## config.mk

```make
export PLATFORM = ihp-sg13g2
export DESIGN_NAME = rv_instr_encoder_flat
export DESIGN_NICKNAME = d
export VERILOG_FILES = /design/src/rtl/rv_isa_pkg.sv /design/src/rtl/rv_instr_encoder_if.sv /design/src/rtl/enc_fifo2.sv /design/src/rtl/rv_instr_encoder.sv /design/src/flat_wrapper.sv
export SDC_FILE = /design/constraint.sdc
export NUM_CORES = 1
export LEC_CHECK = 0
export ABC_CLOCK_PERIOD_IN_PS = 1000
export BUFFER_PORTS_ARGS = -buffer_cell sg13g2_buf_1
export CAP_MARGIN = 30
export CORE_UTILIZATION = 25
export DETAILED_ROUTE_END_ITERATION = 16
export GPL_ROUTABILITY_DRIVEN = 0
export SYNTH_ARGS = -nofsm -noshare
export SYNTH_HDL_FRONTEND = slang
export SYNTH_SLANG_ARGS = --single-unit
```

## constraint.sdc

```tcl
create_clock -name clk -period 1 [get_ports clk]
set_input_delay 0.2 -clock clk [delete_from_list [all_inputs] [get_ports clk]]
set_output_delay 0.2 -clock clk [all_outputs]
set_load 0.05 [all_outputs]
```

## src/rtl/rv_isa_pkg.sv

```systemverilog
// Shared RISC-V ISA constants, instruction-class enum and encoder FIFO entry type.
// Latency: n/a (types and constants only).
// Backpressure: n/a.
// Used by the instruction encoder and the control-path opcode decoder.
package rv_isa_pkg;

    localparam logic [6:0] OPC_R      = 7'b0110011;
    localparam logic [6:0] OPC_LOAD   = 7'b0000011;
    localparam logic [6:0] OPC_STORE  = 7'b0100011;
    localparam logic [6:0] OPC_BRANCH = 7'b1100011;

    typedef enum logic [1:0] {
        CLS_R      = 2'b00,
        CLS_LOAD   = 2'b01,
        CLS_STORE  = 2'b10,
        CLS_BRANCH = 2'b11
    } rv_class_e;

    // The address is carried at full 32 bits so the entry type does not depend
    // on the encoder's ADDR_W; the top zero-extends on push and truncates on pop.
    typedef struct packed {
        logic [31:0] instr;
        logic [31:0] addr;
        logic        err;
    } enc_entry_t;

endpackage

```

## src/rtl/rv_instr_encoder_if.sv

```systemverilog
// Field-in / word-out handshake bundle of the instruction encoder.
// Latency: n/a (wires only).
// Backpressure: in_ready / out_ready carried here; slave = encoder, master = producer/consumer.
// Signals: flush, in_valid/in_ready/in_class/in_rd/in_rs1/in_rs2/in_funct3/in_funct7/in_imm,
//          out_valid/out_ready/out_instr/out_addr/out_err.
interface rv_instr_encoder_if #(
    parameter int ADDR_W = 10
);
    logic              flush;
    logic              in_valid;
    logic              in_ready;
    logic [1:0]        in_class;
    logic [4:0]        in_rd;
    logic [4:0]        in_rs1;
    logic [4:0]        in_rs2;
    logic [2:0]        in_funct3;
    logic [6:0]        in_funct7;
    logic [12:0]       in_imm;
    logic              out_valid;
    logic              out_ready;
    logic [31:0]       out_instr;
    logic [ADDR_W-1:0] out_addr;
    logic              out_err;

    modport slave (
        input  flush, in_valid, in_class, in_rd, in_rs1, in_rs2, in_funct3, in_funct7, in_imm,
        input  out_ready,
        output in_ready, out_valid, out_instr, out_addr, out_err
    );

    modport master (
        output flush, in_valid, in_class, in_rd, in_rs1, in_rs2, in_funct3, in_funct7, in_imm,
        output out_ready,
        input  in_ready, out_valid, out_instr, out_addr, out_err
    );
endinterface

```

## src/rtl/enc_fifo2.sv

```systemverilog
// Generic two-entry valid/ready buffer with synchronous flush.
// Latency: push in cycle N is visible at the head in cycle N+1 when empty.
// Backpressure: push_rdy = !FULL from registered state only; no path from pop_rdy.
// Ports: clk, rst_n, flush, push_vld/push_rdy/push_dat, pop_vld/pop_rdy/pop_dat.
module enc_fifo2 #(
    parameter type T       = logic [7:0],
    parameter T    RST_VAL = '0
) (
    input  logic clk,
    input  logic rst_n,
    input  logic flush,
    input  logic push_vld,
    output logic push_rdy,
    input  T     push_dat,
    output logic pop_vld,
    input  logic pop_rdy,
    output T     pop_dat
);

    typedef enum logic [1:0] {
        ST_EMPTY = 2'd0,
        ST_ONE   = 2'd1,
        ST_FULL  = 2'd2
    } fifo_st_e;

    fifo_st_e st;
    T         head;
    T         tail;
    logic     push;
    logic     pop;

    assign push_rdy = (st != ST_FULL);
    assign pop_vld  = (st != ST_EMPTY);
    assign pop_dat  = head;
    assign push     = push_vld && push_rdy;
    assign pop      = pop_vld && pop_rdy;

    // The head only changes on a pop or on a push into an empty slot, so the
    // output stays stable while the consumer stalls.
    always_ff @(posedge clk or negedge rst_n) begin
        if (!rst_n) begin
            st   <= ST_EMPTY;
            head <= RST_VAL;
            tail <= RST_VAL;
        end else if (flush) begin
            st <= ST_EMPTY;
        end else begin
            case (st)
                ST_EMPTY: begin
                    if (push) begin
                        head <= push_dat;
                        st   <= ST_ONE;
                    end
                end
                ST_ONE: begin
                    if (push && pop) begin
                        head <= push_dat;
                    end else if (push) begin
                        tail <= push_dat;
                        st   <= ST_FULL;
                    end else if (pop) begin
                        st <= ST_EMPTY;
                    end
                end
                ST_FULL: begin
                    if (pop) begin
                        head <= tail;
                        st   <= ST_ONE;
                    end
                end
                default: st <= ST_EMPTY;
            endcase
        end
    end

endmodule

```

## src/rtl/rv_instr_encoder.sv

```systemverilog
// RISC-V R/LOAD/STORE/BRANCH field encoder with sequential byte addressing and a 2-word buffer.
// Latency: accept in cycle N -> out_valid in cycle N+1 when the buffer was empty; 1 word/cycle.
// Backpressure: in_ready = buffer not full (registered); outputs held while out_valid && !out_ready.
// Ports: clk, rst_n, bus (rv_instr_encoder_if.slave).
// Option: RV_ENC_RANGE_CHECK_EN enables out_err for non-encodable immediates.
module rv_instr_encoder
    import rv_isa_pkg::*;
#(
    parameter int                ADDR_W    = 10,
    parameter logic [ADDR_W-1:0] BASE_ADDR = '0
) (
    input  logic               clk,
    input  logic               rst_n,
    rv_instr_encoder_if.slave  bus
);

    localparam enc_entry_t ENTRY_RST = '{instr: 32'd0, addr: 32'(BASE_ADDR), err: 1'b0};

    rv_class_e   cls;
    logic [31:0] word;
    logic        err;
    logic        push;
    logic [ADDR_W-1:0] ptr;
    enc_entry_t  push_dat;
    enc_entry_t  head;

    assign cls = rv_class_e'(bus.in_class);

    always_comb begin
        word = 32'd0;
        case (cls)
            CLS_R:      word = {bus.in_funct7, bus.in_rs2, bus.in_rs1, bus.in_funct3,
                                bus.in_rd, OPC_R};
            CLS_LOAD:   word = {bus.in_imm[11:0], bus.in_rs1, bus.in_funct3,
                                bus.in_rd, OPC_LOAD};
            CLS_STORE:  word = {bus.in_imm[11:5], bus.in_rs2, bus.in_rs1, bus.in_funct3,
                                bus.in_imm[4:0], OPC_STORE};
            CLS_BRANCH: word = {bus.in_imm[12], bus.in_imm[10:5], bus.in_rs2, bus.in_rs1,
                                bus.in_funct3, bus.in_imm[4:1], bus.in_imm[11], OPC_BRANCH};
            default:    word = 32'd0;
        endcase
    end

`ifdef RV_ENC_RANGE_CHECK_EN
    // LOAD/STORE carry 12 bits, so bit 12 must be a copy of the sign bit 11;
    // BRANCH offsets are 2-byte aligned, so bit 0 cannot be represented.
    always_comb begin
        err = 1'b0;
        case (cls)
            CLS_LOAD, CLS_STORE: err = (bus.in_imm[12] != bus.in_imm[11]);
            CLS_BRANCH:          err = bus.in_imm[0];
            default:             err = 1'b0;
        endcase
    end
`else
    assign err = 1'b0;
`endif

    assign push     = bus.in_valid && bus.in_ready;
    assign push_dat = '{instr: word, addr: 32'(ptr), err: err};

    // A push that coincides with flush is dropped, so the pointer must not move either.
    always_ff @(posedge clk or negedge rst_n) begin
        if (!rst_n) begin
            ptr <= BASE_ADDR;
        end else if (bus.flush) begin
            ptr <= BASE_ADDR;
        end else if (push) begin
            ptr <= ptr + ADDR_W'(4);
        end
    end

    enc_fifo2 #(
        .T       (enc_entry_t),
        .RST_VAL (ENTRY_RST)
    ) u_fifo (
        .clk      (clk),
        .rst_n    (rst_n),
        .flush    (bus.flush),
        .push_vld (bus.in_valid),
        .push_rdy (bus.in_ready),
        .push_dat (push_dat),
        .pop_vld  (bus.out_valid),
        .pop_rdy  (bus.out_ready),
        .pop_dat  (head)
    );

    assign bus.out_instr = head.instr;
    assign bus.out_addr  = head.addr[ADDR_W-1:0];
    assign bus.out_err   = head.err;

endmodule

```

## src/flat_wrapper.sv

```systemverilog
// flat-port wrapper written by rule: the top's interface ports become plain ports
module rv_instr_encoder_flat import rv_isa_pkg::*;
#(
    parameter int                ADDR_W    = 10,
    parameter logic [ADDR_W-1:0] BASE_ADDR = '0
)
  (clk, rst_n, bus_flush, bus_in_valid, bus_in_class, bus_in_rd, bus_in_rs1, bus_in_rs2, bus_in_funct3, bus_in_funct7, bus_in_imm, bus_out_ready, bus_in_ready, bus_out_valid, bus_out_instr, bus_out_addr, bus_out_err);
  rv_instr_encoder_if #(.ADDR_W(ADDR_W)) bus_i ();
  input  logic clk;
  input  logic rst_n;
  input wire logic [$bits(bus_i.flush)-1:0] bus_flush;
  input wire logic [$bits(bus_i.in_valid)-1:0] bus_in_valid;
  input wire logic [$bits(bus_i.in_class)-1:0] bus_in_class;
  input wire logic [$bits(bus_i.in_rd)-1:0] bus_in_rd;
  input wire logic [$bits(bus_i.in_rs1)-1:0] bus_in_rs1;
  input wire logic [$bits(bus_i.in_rs2)-1:0] bus_in_rs2;
  input wire logic [$bits(bus_i.in_funct3)-1:0] bus_in_funct3;
  input wire logic [$bits(bus_i.in_funct7)-1:0] bus_in_funct7;
  input wire logic [$bits(bus_i.in_imm)-1:0] bus_in_imm;
  input wire logic [$bits(bus_i.out_ready)-1:0] bus_out_ready;
  output wire logic [$bits(bus_i.in_ready)-1:0] bus_in_ready;
  output wire logic [$bits(bus_i.out_valid)-1:0] bus_out_valid;
  output wire logic [$bits(bus_i.out_instr)-1:0] bus_out_instr;
  output wire logic [$bits(bus_i.out_addr)-1:0] bus_out_addr;
  output wire logic [$bits(bus_i.out_err)-1:0] bus_out_err;
  assign bus_i.flush = bus_flush;
  assign bus_i.in_valid = bus_in_valid;
  assign bus_i.in_class = bus_in_class;
  assign bus_i.in_rd = bus_in_rd;
  assign bus_i.in_rs1 = bus_in_rs1;
  assign bus_i.in_rs2 = bus_in_rs2;
  assign bus_i.in_funct3 = bus_in_funct3;
  assign bus_i.in_funct7 = bus_in_funct7;
  assign bus_i.in_imm = bus_in_imm;
  assign bus_i.out_ready = bus_out_ready;
  assign bus_in_ready = bus_i.in_ready;
  assign bus_out_valid = bus_i.out_valid;
  assign bus_out_instr = bus_i.out_instr;
  assign bus_out_addr = bus_i.out_addr;
  assign bus_out_err = bus_i.out_err;
  rv_instr_encoder #(.ADDR_W(ADDR_W), .BASE_ADDR(BASE_ADDR)) u_core (.clk(clk), .rst_n(rst_n), .bus(bus_i));
endmodule
```

==> reports/qor.yml, run 1 <==
run_status:
  outcome: "complete, but fails checks"
  failed_checks: "fanout limit, setup timing"
clocking:
  cts_buffers: 17
  path_clk_slew_ns: 0.03
  numClockSinks: 84
  h-tree-depth: 4
  clockRootBuffer: "buf_8"
  clock_latency_ns: 0.30
  cts_tree: "built"
  cts.path.max_buffers: 2
  hold_buffers: 0
global_route:
  grt_pass1_wl_mm: 23.7
  grt_use_metal3_pct: 8.07
  grt_busiest_layer: "Metal2"
  grt_max_degree: 17
  grt.overflow.total: 0
  grt.metal2_usage_pct: 12.8
  antenna_found_initial: 0
  track_usage_pct: 5.09
  grt_use_metal4_pct: 0
  first_global_vias: 3226
floorplanning:
  core_area_sq_um: 29100
  die_area_sq_um: 42700
  nWellTaps: 0
  initial_utilization_pct: 25.3
  die_w_microns: 207
  rows: 45
  die_h_microns: 207
  pin_count: 90
final_layout:
  nNetsFinal: 536
  diodes: 0
  n_fill_cell: 1831
  fin_area_sq_um: 9900
  areaGrowthSynthToFinish_pct: 34.3
  drive_gt1_share_pct: 15.8
drt:
  wl_per_cell_microns: 31.4
  drt.antenna.violating_nets: 0
  drc_errors: 0
  wl_mm: 15.7
  drtIter0Drc: 95
  via_per_inst: 5.72
  dr.pass1.iters: 4
  num_vias: 2864
critical_path:
  critPathMaxFanout: 7
  startpoint_type: "register"
  critPathKind: "reg -> reg"
  endpoint_kind: "register"
  critPathArrivalTime_ns: 1.25
  crit_required_ns: 1.17
timing:
  fin_skew_ns: 0.00654
  max_freq_ghz: 0.927
  slew_violations: 0
  setup_slack_ns: -0.0787
  worst_slew_pin_slew_ns: 0.260
  finalHoldViolCount: 0
  fin_crit_sh_pct: 108
  drv_fanout: 1
  rsz0062_at_grt: "true"
  relSlewSlack_pct: 89.6
  setup_violations: 51
  fin_crit_ns: 1.08
synth:
  ys_ff_latch: 84
  netlist_instances: 316
  avgSynthCellArea_sq_um: 23.3
  ys_types: 32
  synth_warnings: 1
  seq_area_frac_synth_pct: 55.8
  syn_area_sq_um: 7370
  ys.flop_type: "dfrbpq_1"
worst_hold_path:
  hold_path.class: "in -> reg"
placement:
  port-buffer-count: 84
  placed_cell_area_sq_um: 8680
  post-dp-hpwl_mm: 12.2
power_and_ir_drop:
  power_mw: 10.7
  cellPowerDensity_nw_per_um2: 1080
  leakage_nw: 1290
  vdd_drop_max_uv: 11000
job:
  cap_viol_max_count: 0
[final timing paths]
path / depth (start not counted) / slack (ns) / endpoint / start
worst max-delay path: 7 / -0.08 / u_core.ptr[8]$_DFFE_PN0P_ / u_core.u_fifo.st[1]$_DFFE_PN0P_
worst min-delay path: 2 / 0.11 / u_core.u_fifo.tail[49]$_DFFE_PN0P_ / bus_in_rs1[1]
max in group asynchronous: 2 / 0.46 / u_core.ptr[4]$_DFFE_PN0P_ / rst_n
worst min register to register: 1 / 0.30 / u_core.u_fifo.tail[34]$_DFFE_PN0P_ / u_core.u_fifo.tail[34]$_DFFE_PN0P_
worst max register to register: 7 / -0.08 / u_core.ptr[8]$_DFFE_PN0P_ / u_core.u_fifo.st[1]$_DFFE_PN0P_
min in group asynchronous: 1 / 0.29 / u_core.u_fifo.pop_dat[7]$_DFFE_PN0P_ / rst_n
[critical path, stage by stage (launching register included)]
cell      delay (ns)
dfrbpq_2        0.19
nor2b_2         0.11
inv_8           0.03
buf_2           0.12
nand4_1         0.14
buf_2           0.13
or3_1           0.15
a21oi_1         0.08
[area by class of cell]
| class | instances | area [sq um] | area share [%] |
|---|---|---|---|
| Clock buffer | 17 | 749 | 7.57 |
| Clock inverter | 12 | 65.3 | 0.660 |
| Inverter | 7 | 50.8 | 0.513 |
| Multi-Input combinational cell | 200 | 2810 | 28.4 |
| Sequential cell | 84 | 4120 | 41.6 |
| Tie cell | 5 | 36.3 | 0.366 |
| Timing Repair Buffer | 176 | 2070 | 20.9 |
[logic make-up after synthesis]
kind of cell | count (synthesis) | share of synthesized area [%]
buf+inv | 31 | 6.03
simple gates | 57 | 6.89
flops | 84 | 55.8
mux | 107 | 26.3
other cells | 1 | 0.0984
xor+xnor | 4 | 0.787
compound gates | 32 | 4.06
[metrics by stage]
stage	TNS, ns	hold WS (ns)	std cells	util, %	setup slack, ns
2_1_floorplan	0	0.281	320	-	0.0153
3_3_place_gp	-3.61	0.293	464	29.8	-0.0952
3_5_place_dp	-4.43	0.294	464	29.8	-0.130
4_1_cts	-1.72	0.0894	500	33.6	-0.0768
5_1_grt	-5.59	0.0960	501	34.0	-0.141
6_report	-1.71	0.110	501	34.0	-0.0787
[timing repair]
action | 4_1_cts | 5_1_grt
endpoints found under the setup margin | 44 | 80
pin swaps | 3 | 3
setup buffers | 7 | 1
resized for setup | 27 | 13
[placed cells by master, fill, tap and decap left out, types with 2 or more instances in the layout]
cell type    n
nand3_1      3
o21ai_1     16
tielo        5
buf_8       32
dfrbpq_1    82
nor2_1      14
nand2_1     12
nor2b_2      2
and2_1       7
buf_2       11
or2_1        2
nor2b_1      3
buf_4        5
mux2_1     107
buf_1      123
xnor2_1      2
or3_1        3
nand4_1      2
dfrbpq_2     2
a21oi_1     14
xor2_1       2
nor3_1       2
inv_1       18
buf_16      22
[cell usage after synthesis (all sizes together), types with 2 or more instances]
| library cell | count | area share (%) |
|---|---|---|
| o21ai | 16 | 2.0 |
| nor3 | 3 | 0.37 |
| a21oi | 15 | 1.9 |
| xor2 | 2 | 0.39 |
| mux2 | 107 | 26 |
| nand4 | 2 | 0.30 |
| or3 | 3 | 0.52 |
| nand3 | 3 | 0.37 |
| nor2b | 5 | 0.71 |
| inv | 7 | 0.69 |
| or2 | 2 | 0.25 |
| xnor2 | 2 | 0.39 |
| dfrbpq | 84 | 56 |
| and2 | 7 | 0.86 |
| nor2 | 15 | 1.5 |
| nand2 | 12 | 1.2 |
| buf | 24 | 5.3 |
[per-layer routing]
metal / part of all wire (%) / wire (microns) / vias up
Metal5: 0 / 0 / -
Metal4: 0.53 / 83 / 0
Metal3: 43 / 6830 / 17
Metal2: 56 / 8820 / 1321
Metal1: - / - / 1526
[sequential cells by signal, summed over array words and instances (netlist names)]
name,flops
u_core.u_fifo.pop_dat,37
u_core.u_fifo.tail,37
u_core.ptr,8
u_core.u_fifo.st,2
[power breakdown]
group / internal (mW) / switching (mW)
registers: 5.34 / 0.203
clock network: 2.43 / 1.11
logic: 0.691 / 0.878
No activity file was read; power rests on OpenSTA's default activity.
==> inputs of run 2 (changes only) <==
- CTS_BUF_LIST: not set -> sg13g2_buf_8
==> reports/qor.yml, run 2 (synthesis results as in run 1) <==
global_route:
  grt_max_degree: 17  # unchanged
  antenna_found_initial: 0  # unchanged
  track_usage_pct: 4.98  # was 5.09%
  first_global_vias: 3225  # was 3226
  grt_pass1_wl_mm: 23.4  # was 23.7 mm
  grt.overflow.total: 0  # unchanged
clocking:
  hold_buffers: 0  # unchanged
  clockRootBuffer: "buf_8"  # unchanged
  path_clk_slew_ns: 0.03  # about the same
  numClockSinks: 84  # unchanged
  cts.path.max_buffers: 2  # unchanged
  cts_tree: "built"  # unchanged
  clock_latency_ns: 0.23  # was 0.30 ns
  h-tree-depth: 4  # unchanged
  cts_buffers: 17  # unchanged
final_layout:
  nNetsFinal: 538  # was 536
  drive_gt1_share_pct: 15.5  # was 15.8%
  final_util_pct: 32.5  # was 34.0%
  diodes: 0  # unchanged
  fin_area_sq_um: 9480  # was 9900 sq um
  finalNonFillerCells: 503  # was 501
  areaGrowthSynthToFinish_pct: 28.6  # was 34.3%
  final_common_cell: "buf_1"  # unchanged
  layout_common_cells: "buf_1, mux2_1, dfrbpq_1"  # unchanged
timing:
  whs_ns: 0.181  # was 0.110 ns
  fin_crit_sh_pct: 104  # was 108%
  worst_slew_pin_slew_ns: 0.258  # was 0.260 ns
  setup_violations: 32  # was 51
  relSlewSlack_pct: 89.7  # was 89.6%
  fin_crit_ns: 1.04  # was 1.08 ns
  max_freq_ghz: 0.964  # was 0.927 GHz
  fin_tns_setup_ns: -0.876  # was -1.71 ns
  setup_slack_ns: -0.0372  # was -0.0787 ns
  finalHoldViolCount: 0  # unchanged
  rsz0062_at_grt: "true"  # unchanged
  slew_violations: 0  # unchanged
  drv_fanout: 1  # unchanged
  fin_skew_ns: 0.00240  # was 0.00654 ns
critical_path:
  critPathKind: "reg -> reg"  # unchanged
  startpoint_type: "register"  # unchanged
  critPathMaxFanout: 8  # was 7
  critPathArrivalTime_ns: 1.15  # was 1.25 ns
  rr_endpoint: "u_core.u_fifo.pop_dat[54]$_DFFE_PN0P_"  # was u_core.ptr[8]$_DFFE_PN0P_
  crit_required_ns: 1.11  # was 1.17 ns
  cp-endpoint: "u_core.u_fifo.pop_dat[54]$_DFFE_PN0P_"  # was u_core.ptr[8]$_DFFE_PN0P_
  rrSetupSlack_ns: -0.04  # was -0.08 ns
  crit_start: "u_core.u_fifo.st[1]$_DFFE_PN0P_"  # unchanged
  endpoint_kind: "register"  # unchanged
  r2r-start: "u_core.u_fifo.st[1]$_DFFE_PN0P_"  # unchanged
  rr_worst_depth: 7  # unchanged
floorplanning:
  nWellTaps: 0  # unchanged
  pin_count: 90  # unchanged
  die_area_sq_um: 42700  # unchanged
  initial_utilization_pct: 25.3  # unchanged
  die_w_microns: 207  # unchanged
  die_h_microns: 207  # unchanged
  core_area_sq_um: 29100  # unchanged
  rows: 45  # unchanged
drt:
  dr.pass1.iters: 4  # unchanged
  wl_mm: 15.4  # was 15.7 mm
  via_per_inst: 5.67  # was 5.72
  drt.antenna.violating_nets: 0  # unchanged
  drc_errors: 0  # unchanged
  num_vias: 2850  # was 2864
  drtIter0Drc: 72  # was 95
  wl_per_cell_microns: 30.7  # was 31.4 microns
run_status:
  failed_checks: "fanout limit, setup timing"  # unchanged
  outcome: "complete, but fails checks"  # unchanged
power_and_ir_drop:
  p_clk_share_pct: 23.6  # was 33.3%
  power_mw: 9.28  # was 10.7 mW
  vdd_drop_max_uv: 7850  # was 11000 uV
  power_frac_comb_pct: 16.8  # was 14.7%
  net-switching-power_mw: 1.99  # was 2.19 mW
  leakage_nw: 1300  # was 1290 nW
  p_int_mw: 7.29  # was 8.46 mW
  cellPowerDensity_nw_per_um2: 979  # was 1080 nW/um^2
  power.share.switching_pct: 21.5  # was 20.6%
  power_frac_seq_pct: 59.6  # was 52.0%
placement:
  detailedPlace.worstSlack_ns: -0.130  # unchanged
  port-buffer-count: 84  # unchanged
  placed_cell_area_sq_um: 8680  # unchanged
  post-dp-hpwl_mm: 12.2  # unchanged
  dp.cells: 464  # unchanged
job:
  cap_viol_max_count: 0  # unchanged
worst_hold_path:
  hold_path_startpoint: "bus_in_rs1[1]"  # unchanged
  hold_path.class: "in -> reg"  # unchanged
run 2: per-layer routing:
metal / share of wire (%) / global-route usage [%] / vias up / wire, microns
Metal1: - / - / 1529 / -
Metal2: 56 / 12.4 / 1303 / 8600
Metal3: 44 / 7.94 / 18 / 6780
Metal4: 0.37 / 0 / 0 / 57
Metal5: 0 / 0 / - / 0
run 2: how the worst min path moves through the flow:
| stage | end | slack, ns | depth (start not counted) |
|---|---|---|---|
| finish | u_core.u_fifo.tail[49]$_DFFE_PN0P_ | 0.18 | 2 |
| global route | u_core.u_fifo.tail[46]$_DFFE_PN0P_ | 0.16 | 2 |
| CTS | u_core.u_fifo.tail[49]$_DFFE_PN0P_ | 0.17 | 2 |
| detailed placement | u_core.u_fifo.tail[34]$_DFFE_PN0P_ | 0.29 | 1 |
| global placement | u_core.u_fifo.tail[44]$_DFFE_PN0P_ | 0.29 | 2 |
| floorplan | u_core.u_fifo.tail[38]$_DFFE_PN0P_ | 0.28 | 2 |
run 2: final cells by class:
| type | instances | area, sq um |
|---|---|---|
| fill | 1879 | 19700 |
| clock buffer | 17 | 401 |
| sequential | 84 | 4120 |
| tie | 5 | 36.3 |
| clock inverter | 12 | 65.3 |
| timing repair buffer | 178 | 1970 |
| multi-input combinational | 200 | 2840 |
| inverter | 7 | 50.8 |
run 2: worst max-delay path, stage by stage (launching register included):
cell and delay (ns):
dfrbpq_2 0.20, buf_8 0.08, and2_1 0.08, o21ai_1 0.09
a21oi_2 0.10, buf_8 0.12, buf_16 0.09, mux2_1 0.15
run 2: repair_timing:
item | CTS | global route
setup buffers | 9 | 2
resized for setup | 20 | 9
endpoints found under the setup margin | 45 | 81
cloned | 0 | 0
pin swaps | 3 | 2
run 2: power groups by stage:
stage                     sequential (mW)  combinational, mW  clock, mW
after detailed placement             5.58               1.52          0
after global routing                 5.59               1.67       2.37
after CTS                            5.54               1.57       2.24
after global placement               5.56               1.49          0
after floorplan                      5.95              0.625          0
final                                5.54               1.56       2.19
==> inputs of run 3 (changes only) <==
- CELL_PAD_IN_SITES_DETAIL_PLACEMENT: not set -> 0
- CELL_PAD_IN_SITES_GLOBAL_PLACEMENT: not set -> 1
- MAX_ROUTING_LAYER: not set -> Metal4
- PLACE_DENSITY_LB_ADDON: not set -> 0.1
==> reports/qor.yml, run 3 (synthesis results as in run 1) <==
floorplanning:
  die_h_microns: 207  # unchanged
  nWellTaps: 0  # unchanged
  die_area_sq_um: 42700  # unchanged
  die_w_microns: 207  # unchanged
  initial_utilization_pct: 25.3  # unchanged
  pin_count: 90  # unchanged
  core_area_sq_um: 29100  # unchanged
  rows: 45  # unchanged
final_layout:
  areaGrowthSynthToFinish_pct: 28.1  # was 28.6%
  finalNonFillerCells: 511  # was 503
  drive_gt1_share_pct: 14.3  # was 15.5%
  final_util_pct: 32.4  # was 32.5%
  layout_common_cells: "buf_1, mux2_1, dfrbpq_1"  # unchanged
  final_common_cell: "buf_1"  # unchanged
  nNetsFinal: 546  # was 538
  diodes: 0  # unchanged
clocking:
  numClockSinks: 84  # unchanged
  clock_latency_ns: 0.23  # about the same
  hold_buffers: 0  # unchanged
  path_clk_slew_ns: 0.03  # about the same
  cts.path.max_buffers: 2  # unchanged
  cts_tree: "built"  # unchanged
  cts_buffers: 17  # unchanged
  h-tree-depth: 4  # unchanged
  clockRootBuffer: "buf_8"  # unchanged
critical_path:
  crit_required_ns: 1.12  # was 1.11 ns
  rrSetupSlack_ns: -0.01  # was -0.04 ns
  endpoint_kind: "register"  # unchanged
  crit_chain: "nor2b_2, inv_8, buf_16, buf_2, mux2_1, mux2_1"  # was buf_8, and2_1, o21ai_1, a21oi_2, buf_8, buf_16, mux2_1
  path_common_cell: "mux2_1"  # was buf_8
  r2r-start: "u_core.u_fifo.st[1]$_DFFE_PN0P_"  # unchanged
  rr_worst_depth: 6  # was 7
  cp_top_family: "multiplexers"  # was buffers and inverters
  critPathKind: "reg -> reg"  # unchanged
  crit_buf_inv: 3  # unchanged
  startpoint_type: "register"  # unchanged
  critPathMaxFanout: 6  # was 8
  cp_slowest_cell: "dfrbpq_2"  # unchanged
  cpPeakStageDelay_ns: 0.21  # was 0.20 ns
  rr_endpoint: "u_core.u_fifo.pop_dat[58]$_DFFE_PN0P_"  # was u_core.u_fifo.pop_dat[54]$_DFFE_PN0P_
  critPathArrivalTime_ns: 1.13  # was 1.15 ns
timing:
  slew_violations: 0  # unchanged
  fin_tns_setup_ns: -0.0660  # was -0.876 ns
  relSlewSlack_pct: 90.6  # was 89.7%
  rsz0062_at_grt: "true"  # unchanged
  setup_violations: 8  # was 32
  fin_crit_sh_pct: 101  # was 104%
  worst_slew_pin_slew_ns: 0.237  # was 0.258 ns
  fin_crit_ns: 1.01  # was 1.04 ns
  max_freq_ghz: 0.987  # was 0.964 GHz
  fin_skew_ns: 0.00292  # was 0.00240 ns
  finalHoldViolCount: 0  # unchanged
  drv_fanout: 1  # unchanged
  setup_slack_ns: -0.0135  # was -0.0372 ns
run_status:
  failed_checks: "fanout limit, setup timing"  # unchanged
  outcome: "complete, but fails checks"  # unchanged
placement:
  dp.cells: 468  # was 464
  port-buffer-count: 84  # unchanged
  post-dp-hpwl_mm: 12.2  # about the same
drt:
  num_vias: 2861  # was 2850
  wl_per_cell_microns: 30.8  # was 30.7 microns
  dr.pass1.iters: 3  # was 4
  drc_errors: 0  # unchanged
  drtIter0Drc: 68  # was 72
  via_per_inst: 5.60  # was 5.67
  wl_mm: 15.7  # was 15.4 mm
  drt.antenna.violating_nets: 0  # unchanged
power_and_ir_drop:
  leakage_nw: 1290  # was 1300 nW
  cellPowerDensity_nw_per_um2: 982  # was 979 nW/um^2
  power_mw: 9.28  # about the same
  vdd_drop_max_uv: 16200  # was 7850 uV
worst_hold_path:
  hold_path.class: "in -> reg"  # unchanged
  whs_endpoint: "u_core.u_fifo.tail[47]$_DFFE_PN0P_"  # was u_core.u_fifo.tail[49]$_DFFE_PN0P_
  whs_path_depth: 2  # unchanged
  hold_path_startpoint: "bus_in_funct3[2]"  # was bus_in_rs1[1]
job:
  cap_viol_max_count: 0  # unchanged
global_route:
  first_global_vias: 3314  # was 3225
  grt_pass1_wl_mm: 23.7  # was 23.4 mm
  grt.overflow.total: 0  # unchanged
  track_usage_pct: 7.09  # was 4.98%
  grt_max_degree: 17  # unchanged
  antenna_found_initial: 0  # unchanged
[run 3: how the worst max path moves through the flow]
stage	start	end	slack (ns)	cells past startpoint
floorplan	u_core.u_fifo.st[1]$_DFFE_PN0P_	u_core.u_fifo.pop_dat[60]$_DFFE_PN0P_	0.02	5
global route	u_core.u_fifo.st[1]$_DFFE_PN0P_	u_core.u_fifo.pop_dat[64]$_DFFE_PN0P_	-0.08	6
CTS	u_core.u_fifo.st[1]$_DFFE_PN0P_	bus_in_ready	-0.04	4
finish	u_core.u_fifo.st[1]$_DFFE_PN0P_	u_core.u_fifo.pop_dat[58]$_DFFE_PN0P_	-0.01	6
detailed placement	bus_in_valid	u_core.u_fifo.pop_dat[40]$_DFFE_PN0P_	-0.14	7
global placement	bus_in_valid	u_core.u_fifo.pop_dat[42]$_DFFE_PN0P_	-0.13	7
[run 3: cell type report]
| class | count | area (sq um) |
|---|---|---|
| Tie cell | 5 | 36.3 |
| Timing Repair Buffer | 186 | 1970 |
| Inverter | 7 | 50.8 |
| Fill cell | 1934 | 19700 |
| Sequential cell | 84 | 4120 |
| Clock buffer | 17 | 401 |
| Multi-Input combinational cell | 200 | 2810 |
| Clock inverter | 12 | 65.3 |
[run 3: layer usage]
metal | wire length (microns) | vias up | track usage (%)
Metal1 | - | 1552 | -
Metal2 | 8230 | 1303 | 11.9
Metal3 | 7490 | 6 | 8.83
Metal4 | 24 | 0 | 0
Metal5 | 0 | - | -
[run 3: metrics by stage]
step | hold WS, ns | instance area (sq um) | setup slack [ns]
after detailed placement | 0.295 | 8610 | -0.143
final | 0.168 | 9450 | -0.0135
after global routing | 0.144 | 9450 | -0.0797
after CTS | 0.148 | 9360 | -0.0431
after floorplan | 0.281 | 7410 | 0.0153
after global placement | 0.291 | 8600 | -0.128
[run 3: what timing repair did]
item / in CTS / in global routing
setup buffers: 15 / 0
setup endpoints to repair: 37 / 51
pin swaps: 1 / 2
gates cloned: 0 / 0
gates resized for setup: 16 / 13
[run 3: report_power, final]
part           internal [mW]  switching (mW)
sequential              5.33           0.202
combinational          0.684           0.844
clock                   1.27           0.944
total                   7.29            1.99
[run 3: worst reg2reg max path, stage by stage, from the launching register on]
cell      delay, ns
dfrbpq_2       0.21
nor2b_2        0.17
inv_8          0.05
buf_16         0.08
buf_2          0.12
mux2_1         0.15
mux2_1         0.12
